==> src/rtl/isp1761_bus_sched.sv <==
// ISP1761 parallel-bus cycle scheduler: arbitrates two requesters and runs one timed CS/strobe cycle per grant.
// Optional macro ISP_SCHED_ROUND_ROBIN_EN selects round-robin tie-breaking; otherwise port 0 has fixed priority.
module isp1761_bus_sched #(
   parameter int T_SETUP   = 2,
   parameter int T_STROBE  = 3,
   parameter int T_HOLD    = 1,
   parameter int T_RECOVER = 2
) (
   input  logic        s_clk,
   input  logic        s_reset,
   input  logic        req0,
   input  logic        req1,
   input  logic        wr0,
   input  logic        wr1,
   input  logic [16:0] addr0,
   input  logic [16:0] addr1,
   input  logic [31:0] wdata0,
   input  logic [31:0] wdata1,
   output logic        ack0,
   output logic        ack1,
   output logic [31:0] rdata,
   output logic        CS_N,
   output logic        RD_N,
   output logic        WR_N,
   output logic [16:0] A,
   output logic [31:0] D_OUT,
   output logic        D_OE,
   input  logic [31:0] D_IN,
   output logic        busy,
   output logic [2:0]  dbg_state
);

   if (T_SETUP < 1 || T_SETUP > 15 || T_STROBE < 1 || T_STROBE > 15 ||
       T_HOLD < 1 || T_HOLD > 15 || T_RECOVER < 1 || T_RECOVER > 15) begin : g_param_err
      $error("isp1761_bus_sched: timing parameters must lie in 1..15");
   end

   localparam logic [3:0] C_SETUP   = 4'(T_SETUP - 1);
   localparam logic [3:0] C_STROBE  = 4'(T_STROBE - 1);
   localparam logic [3:0] C_HOLD    = 4'(T_HOLD - 1);
   localparam logic [3:0] C_RECOVER = 4'(T_RECOVER - 1);

   typedef enum logic [2:0] {
      S_IDLE    = 3'd0,
      S_SETUP   = 3'd1,
      S_STROBE  = 3'd2,
      S_HOLD    = 3'd3,
      S_RECOVER = 3'd4
   } state_t;

   state_t     state_q, state_d;
   logic [3:0] cnt_q, cnt_d;
   logic       gnt_q;
   logic       wr_q, wr_d;
   logic       grant_go, grant_port;
   logic       ack_d, cap_rd;
   logic       cs_act_d;

   assign grant_go = (state_q == S_IDLE) && (req0 || req1);

`ifdef ISP_SCHED_ROUND_ROBIN_EN
   // rr_q names the port that wins the next tie; it flips away from every granted port.
   logic rr_q;
   assign grant_port = (req0 && req1) ? rr_q : req1;

   always_ff @(posedge s_clk) begin
      if (s_reset)
         rr_q <= 1'b0;
      else if (grant_go)
         rr_q <= ~grant_port;
   end
`else
   assign grant_port = ~req0;
`endif

   always_comb begin
      state_d = state_q;
      cnt_d   = cnt_q;
      ack_d   = 1'b0;
      cap_rd  = 1'b0;
      case (state_q)
         S_IDLE: begin
            if (grant_go) begin
               state_d = S_SETUP;
               cnt_d   = C_SETUP;
            end
         end
         S_SETUP: begin
            if (cnt_q == 4'd0) begin
               state_d = S_STROBE;
               cnt_d   = C_STROBE;
            end else
               cnt_d = cnt_q - 4'd1;
         end
         S_STROBE: begin
            if (cnt_q == 4'd0) begin
               state_d = S_HOLD;
               cnt_d   = C_HOLD;
               cap_rd  = ~wr_q;
            end else
               cnt_d = cnt_q - 4'd1;
         end
         S_HOLD: begin
            if (cnt_q == 4'd0) begin
               state_d = S_RECOVER;
               cnt_d   = C_RECOVER;
               ack_d   = 1'b1;
            end else
               cnt_d = cnt_q - 4'd1;
         end
         S_RECOVER: begin
            if (cnt_q == 4'd0)
               state_d = S_IDLE;
            else
               cnt_d = cnt_q - 4'd1;
         end
         default: begin
            state_d = S_IDLE;
            cnt_d   = 4'd0;
         end
      endcase
   end

   // Pad outputs are registered from the next state so they line up with the state they describe.
   assign wr_d     = grant_go ? (grant_port ? wr1 : wr0) : wr_q;
   assign cs_act_d = (state_d == S_SETUP) || (state_d == S_STROBE) || (state_d == S_HOLD);

   always_ff @(posedge s_clk) begin
      if (s_reset) begin
         state_q <= S_IDLE;
         cnt_q   <= 4'd0;
         gnt_q   <= 1'b0;
         wr_q    <= 1'b0;
         CS_N    <= 1'b1;
         RD_N    <= 1'b1;
         WR_N    <= 1'b1;
         D_OE    <= 1'b0;
         A       <= '0;
         D_OUT   <= '0;
         ack0    <= 1'b0;
         ack1    <= 1'b0;
         rdata   <= '0;
      end else begin
         state_q <= state_d;
         cnt_q   <= cnt_d;
         wr_q    <= wr_d;
         CS_N    <= ~cs_act_d;
         RD_N    <= ~((state_d == S_STROBE) && !wr_d);
         WR_N    <= ~((state_d == S_STROBE) && wr_d);
         D_OE    <= cs_act_d && wr_d;
         ack0    <= ack_d && !gnt_q;
         ack1    <= ack_d && gnt_q;
         if (grant_go) begin
            gnt_q <= grant_port;
            A     <= grant_port ? addr1 : addr0;
            D_OUT <= grant_port ? wdata1 : wdata0;
         end
         if (cap_rd)
            rdata <= D_IN;
      end
   end

   assign busy      = (state_q != S_IDLE);
   assign dbg_state = state_q;

endmodule
==> config.mk <==
export PLATFORM = ihp-sg13g2
export DESIGN_NAME = isp1761_bus_sched
export DESIGN_NICKNAME = d
export VERILOG_FILES = /design/src/rtl/isp1761_bus_sched.sv
export SDC_FILE = /design/constraint.sdc
export NUM_CORES = 1
export LEC_CHECK = 0
export BUFFER_PORTS_ARGS = -buffer_cell sg13g2_buf_4
export CORE_MARGIN = 22
export CORE_UTILIZATION = 35
export CTS_CLUSTER_DIAMETER = 60
export DETAILED_ROUTE_END_ITERATION = 10
export HOLD_SLACK_MARGIN = 0.02
export PLACE_DENSITY = 0.66
export SYNTH_ARGS = -nofsm -noshare
export SYNTH_HDL_FRONTEND = slang
export SYNTH_SLANG_ARGS = --single-unit
export TNS_END_PERCENT = 1
==> constraint.sdc <==
create_clock -name s_clk -period 2.1 [get_ports s_clk]
set_input_delay 0.21 -clock s_clk [delete_from_list [all_inputs] [get_ports s_clk]]
set_output_delay 0.21 -clock s_clk [all_outputs]
set_load 0.01 [all_outputs]
==> results of run 1 <==
worst max-delay path, cell delays in order (launching register included):
cell      delay, ns
dfrbpq_1       0.23
or4_1          0.31
nor4_2         0.40
buf_1          0.31
nand2_2        0.10
a21oi_2        0.06
cell type report:
| type | count | area (um^2) | area share (%) |
|---|---|---|---|
| clock buffer | 17 | 749.3 | 5.506 |
| tie | 96 | 696.7 | 5.119 |
| inverter | 6 | 32.66 | 0.2400 |
| multi-input combinational | 356 | 3739 | 27.48 |
| sequential | 96 | 4703 | 34.56 |
| timing repair buffer | 282 | 3689 | 27.10 |
flip-flops by register name (all words and copies together), names as in the netlist:
| signal | count |
|---|---|
| A | 17 |
| CS_N | 1 |
| D_OE | 1 |
| D_OUT | 32 |
| RD_N | 1 |
| WR_N | 1 |
| ack0 | 1 |
| ack1 | 1 |
| cnt_q | 4 |
| dbg_state | 3 |
| gnt_q | 1 |
| rdata | 32 |
| wr_q | 1 |
metrics by stage:
step / setup WS, ns / cell area, um^2 / hold slack (ns) / std cells
6_report: 0.5560 / 13610 / 0.06344 / 853
3_5_place_dp: 0.5631 / 12860 / 0.2667 / 836
5_1_grt: 0.4112 / 13610 / 0.04217 / 853
4_1_cts: 0.5519 / 13610 / 0.04671 / 853
2_1_floorplan: 0.8802 / 9567 / 0.2392 / 594
3_3_place_gp: 0.5950 / 12860 / 0.2723 / 836
cells by family (layout without fill, tap and decap cells):
| kind of cell | after synthesis | count (layout) | synth area share (%) |
|---|---|---|---|
| buffers and inverters | 46 | 305 | 4.823 |
| and+or+nand+nor | 250 | 250 | 23.71 |
| AOI/OAI and AO/OA | 51 | 51 | 7.296 |
| muxes | 52 | 52 | 10.63 |
| DFF | 96 | 96 | 52.97 |
| other | 1 | 96 | 0.08175 |
| xor gates and xnor gates | 3 | 3 | 0.4905 |
metal layers:
metal | GRT usage, % | routed length, um | vias up
Metal5 | 0 | 0 | -
Metal2 | 19.37 | 12840 | 1865
Metal4 | 0.1066 | 334 | 0
Metal3 | 11.05 | 9294 | 40
Metal1 | - | - | 2354
where the power goes:
group          total, mW  switching (mW)  internal (mW)
sequential          3.16           0.155           3.01
combinational       1.68           0.847          0.836
clock               1.67           0.527           1.14
total               6.51            1.53           4.98
worst max path at each step:
stage	from	end	cells after the start
2_1_floorplan	cnt_q[0]	rdata[14]	7
3_3_place_gp	cnt_q[1]	rdata[8]	5
3_5_place_dp	cnt_q[1]	rdata[26]	5
4_1_cts	cnt_q[1]	rdata[2]	5
5_1_grt	cnt_q[1]	rdata[25]	5
6_report	cnt_q[1]	rdata[25]	5
cells in the final DEF, fill, tap and decap left out:
cell type,synthesis,final
a21o_1,1,1
or4_1,2,2
a21oi_2,30,30
dfrbpq_1,96,96
tiehi,1,96
nor4_2,2,2
buf_8,4,1
inv_1,6,6
nor2_1,105,105
nand2_1,41,41
nor3_1,52,52
buf_1,20,55
buf_16,0,16
or2_1,3,3
a21oi_1,10,10
mux2_1,52,52
buf_2,14,1
xor2_1,2,2
a221oi_1,3,3
o21ai_1,6,6
nand3_1,4,4
nor3_2,1,1
nand2b_1,3,3
a22oi_1,1,1
and2_1,2,2
nand2_2,30,30
nor4_1,2,2
xnor2_1,1,1
buf_4,2,226
nor2b_1,3,3
==> flow_summary.yaml, run 1 <==
cells_and_area:
  postLayoutCoreUtil_pct: 55.27
  diodes: 0
  fillers: 1352
  flow.area_growth_from_synthesis_pct: 53.30
  fraction_of_layout_cells_with_a_size_suffix_above_1_pct: 35.99
  design.final.nets: 991
global_route:
  number_of_global_route_vias_before_repair: 4671
  grt_antenna_before_repair: 0
  globalRouteOverflowTotal: 0
  grt_use_total_pct: 7.397
  first_pass_grt_wire_length_mm: 33.88
  grt_start_max_net_pins: 17
floorplanning:
  die_area_um2: 41320
  nWellTaps: 0
  die-height_um: 203.3
  ios: 227
  area_of_the_core_um2: 24620
  chipWidth_um: 203.3
  placement_rows: 41
  floorplan.initialDensity_pct: 36.05
drt:
  vias_per_cell: 4.993
  detailroute.via_count: 4259
  antenna_violating_nets_post_route: 0
  drt_drc_violations_left: 0
  drc_marker_count_from_the_first_detailed_route_iteration: 218
  detail_route.wl_per_cell_um: 26.34
  drt-total-wl_mm: 22.47
  detailedRoute.firstPassIterationCount: 4
timing:
  final_hold_viol_count: 0
  finalSetupTns_ns: 0
  finalWorstPathRequiredPeriod_ns: 1.544
  post-route-period-util_pct: 73.52
  final.setup_skew_ns: 0.006330
  rsz0062_at_grt: "false"
  clock.fmax_mhz: 647.7
  setup_viol: 0
  slew_violations: 0
  worst_pin_slew_ns: 0.4298
  slew_headroom_pct: 82.86
  max_fanout_violation_count: 1
cts:
  clkLatencyLatePin_ns: 0.29
  cts-htree-levels: 4
  clockBufferDepth: 2
  cts_made_buffers: 17
  cts_root_buffer: "buf_8"
  cts.sinks: 96
  postCtsSetupBuffers: 0
  tritoncts: "done"
  post_cts_resized: 0
  post_cts_hold_buffer_count: 0
  cts.reportedPaths.clkPinSlew_ns: 0.03
synthesis:
  ys.flop_type: "dfrbpq_1"
  synth-seq-cells: 96
  synth_area_leader: "dfrbpq_1"
  synth_top_area_share_pct: 52.97
  synth.lib_cells_used.distinct: 29
  synth_area_um2: 8878
  synth_area_leaders: "dfrbpq_1, mux2_1, nor2_1"
  synth.most_common_cell: "nor2_1"
  number_of_warning_messages_in_the_yosys_log: 1
  syn-mean-instance-area_um2: 17.79
  ys_seq_area_share_pct: 52.97
  top_post_synthesis_cells_by_count: "nor2_1, dfrbpq_1, mux2_1, nor3_1, nand2_1"
  syn_inst: 499
pwr:
  vdd_ir_drop_max_v: 0.006477
  total_leakage_power_nw: 797.2
  totalPowerFinal_mw: 6.512
  power_density_over_the_cells_nw_per_um2: 478.5
status:
  failed_checks: "fanout limit"
  outcome: "finished with violations"
setup_path:
  setup.worst_path.class: "reg2reg"
  setup.reg_to_reg.worst_slack_ns: 0.56
  timing.critical_path.fanout_max: 8
  timing.critical_path.arrival_ns: 1.71
  critPathCaptureType: "register"
  startpoint_type: "register"
  critical_path.reg2reg.endpoint: "rdata[25]"
  reg2reg_from: "cnt_q[1]"
  critical_path_required_ns: 2.27
  r2r_worst_path_depth: 5
run:
  drv.max_cap_violation_count: 0
placed_design:
  finalWeightedCongestion: 0.6016
  place.port_buffers: 226
  hpwlAfterDp_mm: 19.55
min_path:
  min_to: "dbg_state[0]"
  min_delay_path_depth: 2
  min-delay-start: "s_reset"
  worst_hold_path_type: "in2reg"
(Power assumes the default switching activity.)
==> inputs of run 2 (changes only) <==
--- a/config.mk
+++ b/config.mk
@@ -11,7 +11,7 @@
 export CTS_CLUSTER_DIAMETER = 60
 export DETAILED_ROUTE_END_ITERATION = 10
 export HOLD_SLACK_MARGIN = 0.02
-export PLACE_DENSITY = 0.66
+export PLACE_DENSITY = 0.68
 export SYNTH_ARGS = -nofsm -noshare
 export SYNTH_HDL_FRONTEND = slang
 export SYNTH_SLANG_ARGS = --single-unit
==> constraint.sdc (replaced) <==
create_clock -name s_clk -period 1.4 [get_ports s_clk]
set_input_delay 0.14 -clock s_clk [delete_from_list [all_inputs] [get_ports s_clk]]
set_output_delay 0.14 -clock s_clk [all_outputs]
set_load 0.01 [all_outputs]
==> flow_summary.yaml, run 2 (same netlist as run 1, synthesis figures left out) <==
cts:
  cts_made_buffers: 17
  tritoncts: "done"
  cts.reportedPaths.clkPinSlew_ns: 0.03
  cts.sinks: 96
  cts-htree-levels: 4
  cts_root_buffer: "buf_8"
  clkLatencyLatePin_ns: 0.29
  postCtsSetupBuffers: 0
  clockBufferDepth: 2
global_route:
  grt_start_max_net_pins: 17
  grt_use_total_pct: 7.383
  globalRouteOverflowTotal: 0
  first_pass_grt_wire_length_mm: 34.73
  number_of_global_route_vias_before_repair: 4966
  grt_antenna_before_repair: 0
floorplanning:
  nWellTaps: 0
  ios: 227
  die_area_um2: 41320
  area_of_the_core_um2: 24620
  placement_rows: 41
  die-height_um: 203.3
  chipWidth_um: 203.3
  floorplan.initialDensity_pct: 36.05
placed_design:
  place_area_um2: 12970
  hpwlAfterDp_mm: 19.11
  place.port_buffers: 226
  preCtsSetupSlack_ns: 0.1559
  placed_cells: 841
  finalWeightedCongestion: 0.6084
min_path:
  min_to: "wr_q"
  min-delay-start: "s_reset"
  min_delay_path_depth: 2
  worst_hold_path_type: "in2reg"
setup_path:
  timing.critical_path.cells: "or4_1 -> or4_1 -> buf_2 -> buf_1 -> nand2_1 -> a21oi_2"
  crit_slowest_cell: "or4_1"
  critical_path.most_common_cell: "or4_1"
  setup.reg_to_reg.worst_slack_ns: 0.16
  timing.critical_path.fanout_max: 8
  largest_stage_delay_worst_path_ns: 0.25
  r2r_worst_path_depth: 6
  critical_path.top_delay_family: "simple AND/OR/NAND/NOR gates"
  setup.worst_path.class: "reg2reg"
  critical_path_required_ns: 1.56
  timing.critical_path.arrival_ns: 1.41
  startpoint_type: "register"
  critical_path.reg2reg.endpoint: "rdata[4]"
  path_buf_inv: 2
  reg2reg_from: "cnt_q[1]"
  critPathCaptureType: "register"
timing:
  clock.fmax_mhz: 803.8
  finalSetupTns_ns: 0
  post-route-period-util_pct: 88.87
  setup_viol: 0
  worst_pin_slew_ns: 0.3051
  slew_headroom_pct: 87.83
  rsz0062_at_grt: "false"
  final.setup.worst_slack_ns: 0.1559
  whs_ns: 0.03192
  slew_violations: 0
  finalWorstPathRequiredPeriod_ns: 1.244
  final_hold_viol_count: 0
  max_fanout_violation_count: 1
  final.setup_skew_ns: 0.002028
pwr:
  p_sw_mw: 2.323
  total_leakage_power_nw: 775.1
  clock_power_share_pct: 25.5
  p_sw_share_pct: 23.44
  power_frac_comb_pct: 26.7
  vdd_ir_drop_max_v: 0.008714
  sequentialPowerShare_pct: 47.8
  p_int_mw: 7.586
  totalPowerFinal_mw: 9.910
  power_density_over_the_cells_nw_per_um2: 695.6
cells_and_area:
  final_common_cell: "buf_4"
  final_design_area_no_fill_um2: 14250
  fillers: 1289
  postLayoutCoreUtil_pct: 57.86
  layoutNonFillerInstCount: 890
  diodes: 0
  fraction_of_layout_cells_with_a_size_suffix_above_1_pct: 35.96
  reg.largest.list: "D_OUT: 32 flops, rdata: 32 flops, A: 17 flops"
  layout.cells.most_common_list: "buf_4, nor2_1, dfrbpq_1, tiehi"
  flow.area_growth_from_synthesis_pct: 60.47
  design.final.nets: 1028
drt:
  metal2Wirelength_mm: 12.64
  detailedRoute.firstPassIterationCount: 4
  drt_drc_violations_left: 0
  drt-total-wl_mm: 22.67
  detail_route.wl_per_cell_um: 25.47
  antenna_violating_nets_post_route: 0
  vias_per_cell: 4.956
  detailroute.via_count: 4411
  drc_marker_count_from_the_first_detailed_route_iteration: 125
  routed-wl-metal4_um: 176
  metal3_wirelength_mm: 9.853
run:
  drv.max_cap_violation_count: 0
status:
  outcome: "finished with violations"
  failed_checks: "fanout limit"
[run 2: cell types whose count changed in the layout (fill, tap and decap cells not counted)]
cell	before	now
buf_1	55	47
buf_2	1	9
buf_4	226	228
buf_8	1	4
dlygate4sd3_1	0	32
[run 2: power by group through the flow]
stage / clock network, mW / logic (mW) / registers [mW]
floorplan: 0 / 1.25 / 4.81
global placement: 0 / 2.58 / 4.76
detailed placement: 0 / 2.61 / 4.78
CTS: 2.58 / 2.68 / 4.75
global route: 2.68 / 2.93 / 4.79
finish: 2.52 / 2.65 / 4.74
[run 2: what timing repair did]
item                      CTS  global route
hold buffers               32             0
gates resized for setup     0             0
hold endpoints to repair   32             0
[run 2: layout make-up]
type / instances / area [um^2] / share of cell area (%)
clock buffers: 17 / 749.3 / 5.260
inverters: 6 / 32.66 / 0.2292
multi-input cells: 356 / 3739 / 26.25
flip-flops and latches: 96 / 4703 / 33.01
tie cells: 96 / 696.7 / 4.890
repair buffers: 319 / 4326 / 30.36
[run 2: metal layers]
metal | vias to the layer above | global-route usage (%) | share of wire, %
Metal1 | 2428 | - | -
Metal2 | 1959 | 18.73 | 56
Metal3 | 24 | 11.58 | 43
Metal4 | 0 | 0 | 0.78
Metal5 | - | 0 | 0
[run 2: how the worst max path moves through the flow]
stage,start,cells past startpoint,endpoint,slack (ns)
global placement,cnt_q[0],6,rdata[7],0.21
detailed placement,cnt_q[1],6,rdata[4],0.16
CTS,cnt_q[0],6,rdata[4],0.15
global route,cnt_q[1],6,rdata[5],0.05
floorplan,cnt_q[0],7,rdata[14],0.18
finish,cnt_q[1],6,rdata[4],0.16
==> inputs of run 3 (changes only) <==
--- a/config.mk
+++ b/config.mk
@@ -6,12 +6,14 @@
 export NUM_CORES = 1
 export LEC_CHECK = 0
 export BUFFER_PORTS_ARGS = -buffer_cell sg13g2_buf_4
+export CELL_PAD_IN_SITES_DETAIL_PLACEMENT = 2
+export CELL_PAD_IN_SITES_GLOBAL_PLACEMENT = 2
 export CORE_MARGIN = 22
-export CORE_UTILIZATION = 35
+export CORE_UTILIZATION = 28
 export CTS_CLUSTER_DIAMETER = 60
 export DETAILED_ROUTE_END_ITERATION = 10
 export HOLD_SLACK_MARGIN = 0.02
-export PLACE_DENSITY = 0.68
+export PLACE_DENSITY = 0.83
 export SYNTH_ARGS = -nofsm -noshare
 export SYNTH_HDL_FRONTEND = slang
 export SYNTH_SLANG_ARGS = --single-unit
==> flow_summary.yaml, run 3 (same netlist as run 1, synthesis figures left out) <==
drt:
  drt_drc_violations_left: 0
  metal3_wirelength_mm: 10.57
  detail_route.wl_per_cell_um: 31.50
  routed-wl-metal4_um: 186
  drt-total-wl_mm: 28.10
  drc_marker_count_from_the_first_detailed_route_iteration: 130
  metal2Wirelength_mm: 17.35
  antenna_violating_nets_post_route: 0
  detailroute.via_count: 4508
  detailedRoute.firstPassIterationCount: 4
  vias_per_cell: 5.054
cells_and_area:
  layout.cells.most_common_list: "buf_4, nor2_1, dfrbpq_1, tiehi"
  postLayoutCoreUtil_pct: 46.26
  diodes: 0
  final_common_cell: "buf_4"
  fraction_of_layout_cells_with_a_size_suffix_above_1_pct: 36.10
  design.final.nets: 1030
  reg.largest.list: "D_OUT: 32 flops, rdata: 32 flops, A: 17 flops"
  flow.area_growth_from_synthesis_pct: 60.90
status:
  outcome: "finished with violations"
  failed_checks: "fanout limit"
placed_design:
  hpwlAfterDp_mm: 23.02
  finalWeightedCongestion: 0.5923
  place.port_buffers: 226
timing:
  setup_viol: 0
  post-route-period-util_pct: 94.71
  max_fanout_violation_count: 1
  final.setup_skew_ns: 0.005948
  rsz0062_at_grt: "false"
  slew_headroom_pct: 88.41
  worst_pin_slew_ns: 0.2906
  final_hold_viol_count: 0
  finalWorstPathRequiredPeriod_ns: 1.326
  finalSetupTns_ns: 0
  slew_violations: 0
  clock.fmax_mhz: 754.1
floorplanning:
  ios: 227
  nWellTaps: 0
  area_of_the_core_um2: 30880
  die_area_um2: 49310
  placement_rows: 46
  chipWidth_um: 222.1
  floorplan.initialDensity_pct: 28.75
  die-height_um: 222.1
min_path:
  min_delay_path_depth: 3
  worst_hold_path_type: "in2reg"
  min-delay-start: "req1"
  min_to: "gnt_q"
cts:
  tritoncts: "done"
  cts.sinks: 96
  cts-htree-levels: 4
  cts_made_buffers: 17
  clockBufferDepth: 2
  clkLatencyLatePin_ns: 0.30
  cts_root_buffer: "buf_8"
  cts.reportedPaths.clkPinSlew_ns: 0.03
global_route:
  globalRouteOverflowTotal: 0
  grt_start_max_net_pins: 17
  number_of_global_route_vias_before_repair: 5203
  first_pass_grt_wire_length_mm: 41.44
  grt_antenna_before_repair: 0
  grt_use_total_pct: 7.688
pwr:
  total_leakage_power_nw: 1139
  totalPowerFinal_mw: 10.10
  vdd_ir_drop_max_v: 0.008081
  power_density_over_the_cells_nw_per_um2: 707.1
setup_path:
  critical_path.reg2reg.endpoint: "rdata[27]"
  critical_path_required_ns: 1.57
  timing.critical_path.arrival_ns: 1.50
  r2r_worst_path_depth: 6
  setup.worst_path.class: "in2reg"
  startpoint_type: "input port"
  setup.reg_to_reg.worst_slack_ns: 0.11
  timing.critical_path.fanout_max: 8
  critPathCaptureType: "register"
  reg2reg_from: "cnt_q[0]"
run:
  drv.max_cap_violation_count: 0
run 3: through the flow:
step | instance area (um^2) | setup slack (ns) | hold WS (ns) | instances
floorplan | 9567 | 0.1802 | 0.2392 | 594
global placement | 12970 | 0.1488 | 0.2743 | 840
detailed placement | 12980 | 0.1104 | 0.2781 | 842
CTS | 14270 | 0.05806 | 0.02347 | 892
global route | 14280 | 0.006538 | 0.02338 | 892
finish | 14280 | 0.07400 | 0.03167 | 892
run 3: layout make-up:
type / count / area, um^2
Fill cell: 1981 / 16600
Sequential cell: 96 / 4703
Timing Repair Buffer: 321 / 4358
Multi-Input combinational cell: 356 / 3745
Clock buffer: 17 / 749.3
Tie cell: 96 / 696.7
Inverter: 6 / 32.66
run 3: layer usage:
layer / vias to the layer above / global-route usage [%] / share of wire (%)
Metal1: 2434 / - / -
Metal2: 2052 / 21.75 / 62
Metal3: 22 / 10.35 / 38
Metal4: 0 / 0 / 0.66
Metal5: - / 0 / 0
run 3: critical path, cell delays in order:
cell and delay [ns]:
dlygate4sd3_1 0.37, buf_4 0.11, buf_2 0.07, buf_1 0.21
buf_1 0.24, buf_1 0.28, a21oi_2 0.08
run 3: worst max-delay path by stage:
stage / start / to / slack (ns) / depth (start not counted)
detailed placement: cnt_q[0] / rdata[27] / 0.11 / 6
global route: s_reset / rdata[28] / 0.007 / 7
floorplan: cnt_q[0] / rdata[14] / 0.18 / 7
finish: s_reset / rdata[28] / 0.07 / 7
CTS: dbg_state[2] / D_OUT[0] / 0.06 / 7
global placement: cnt_q[0] / rdata[17] / 0.15 / 6
run 3: what timing repair did:
| item | in CTS | in global routing |
|---|---|---|
| hold endpoints to repair | 33 | 0 |
| setup buffers | 0 | 0 |
| resized for setup | 0 | 5 |
| setup endpoints to repair | 0 | 4 |
| hold buffers | 33 | 0 |
run 3: power breakdown:
group,switching (mW),internal (mW)
sequential,0.243,4.51
clock,0.828,1.71
combinational,1.40,1.41
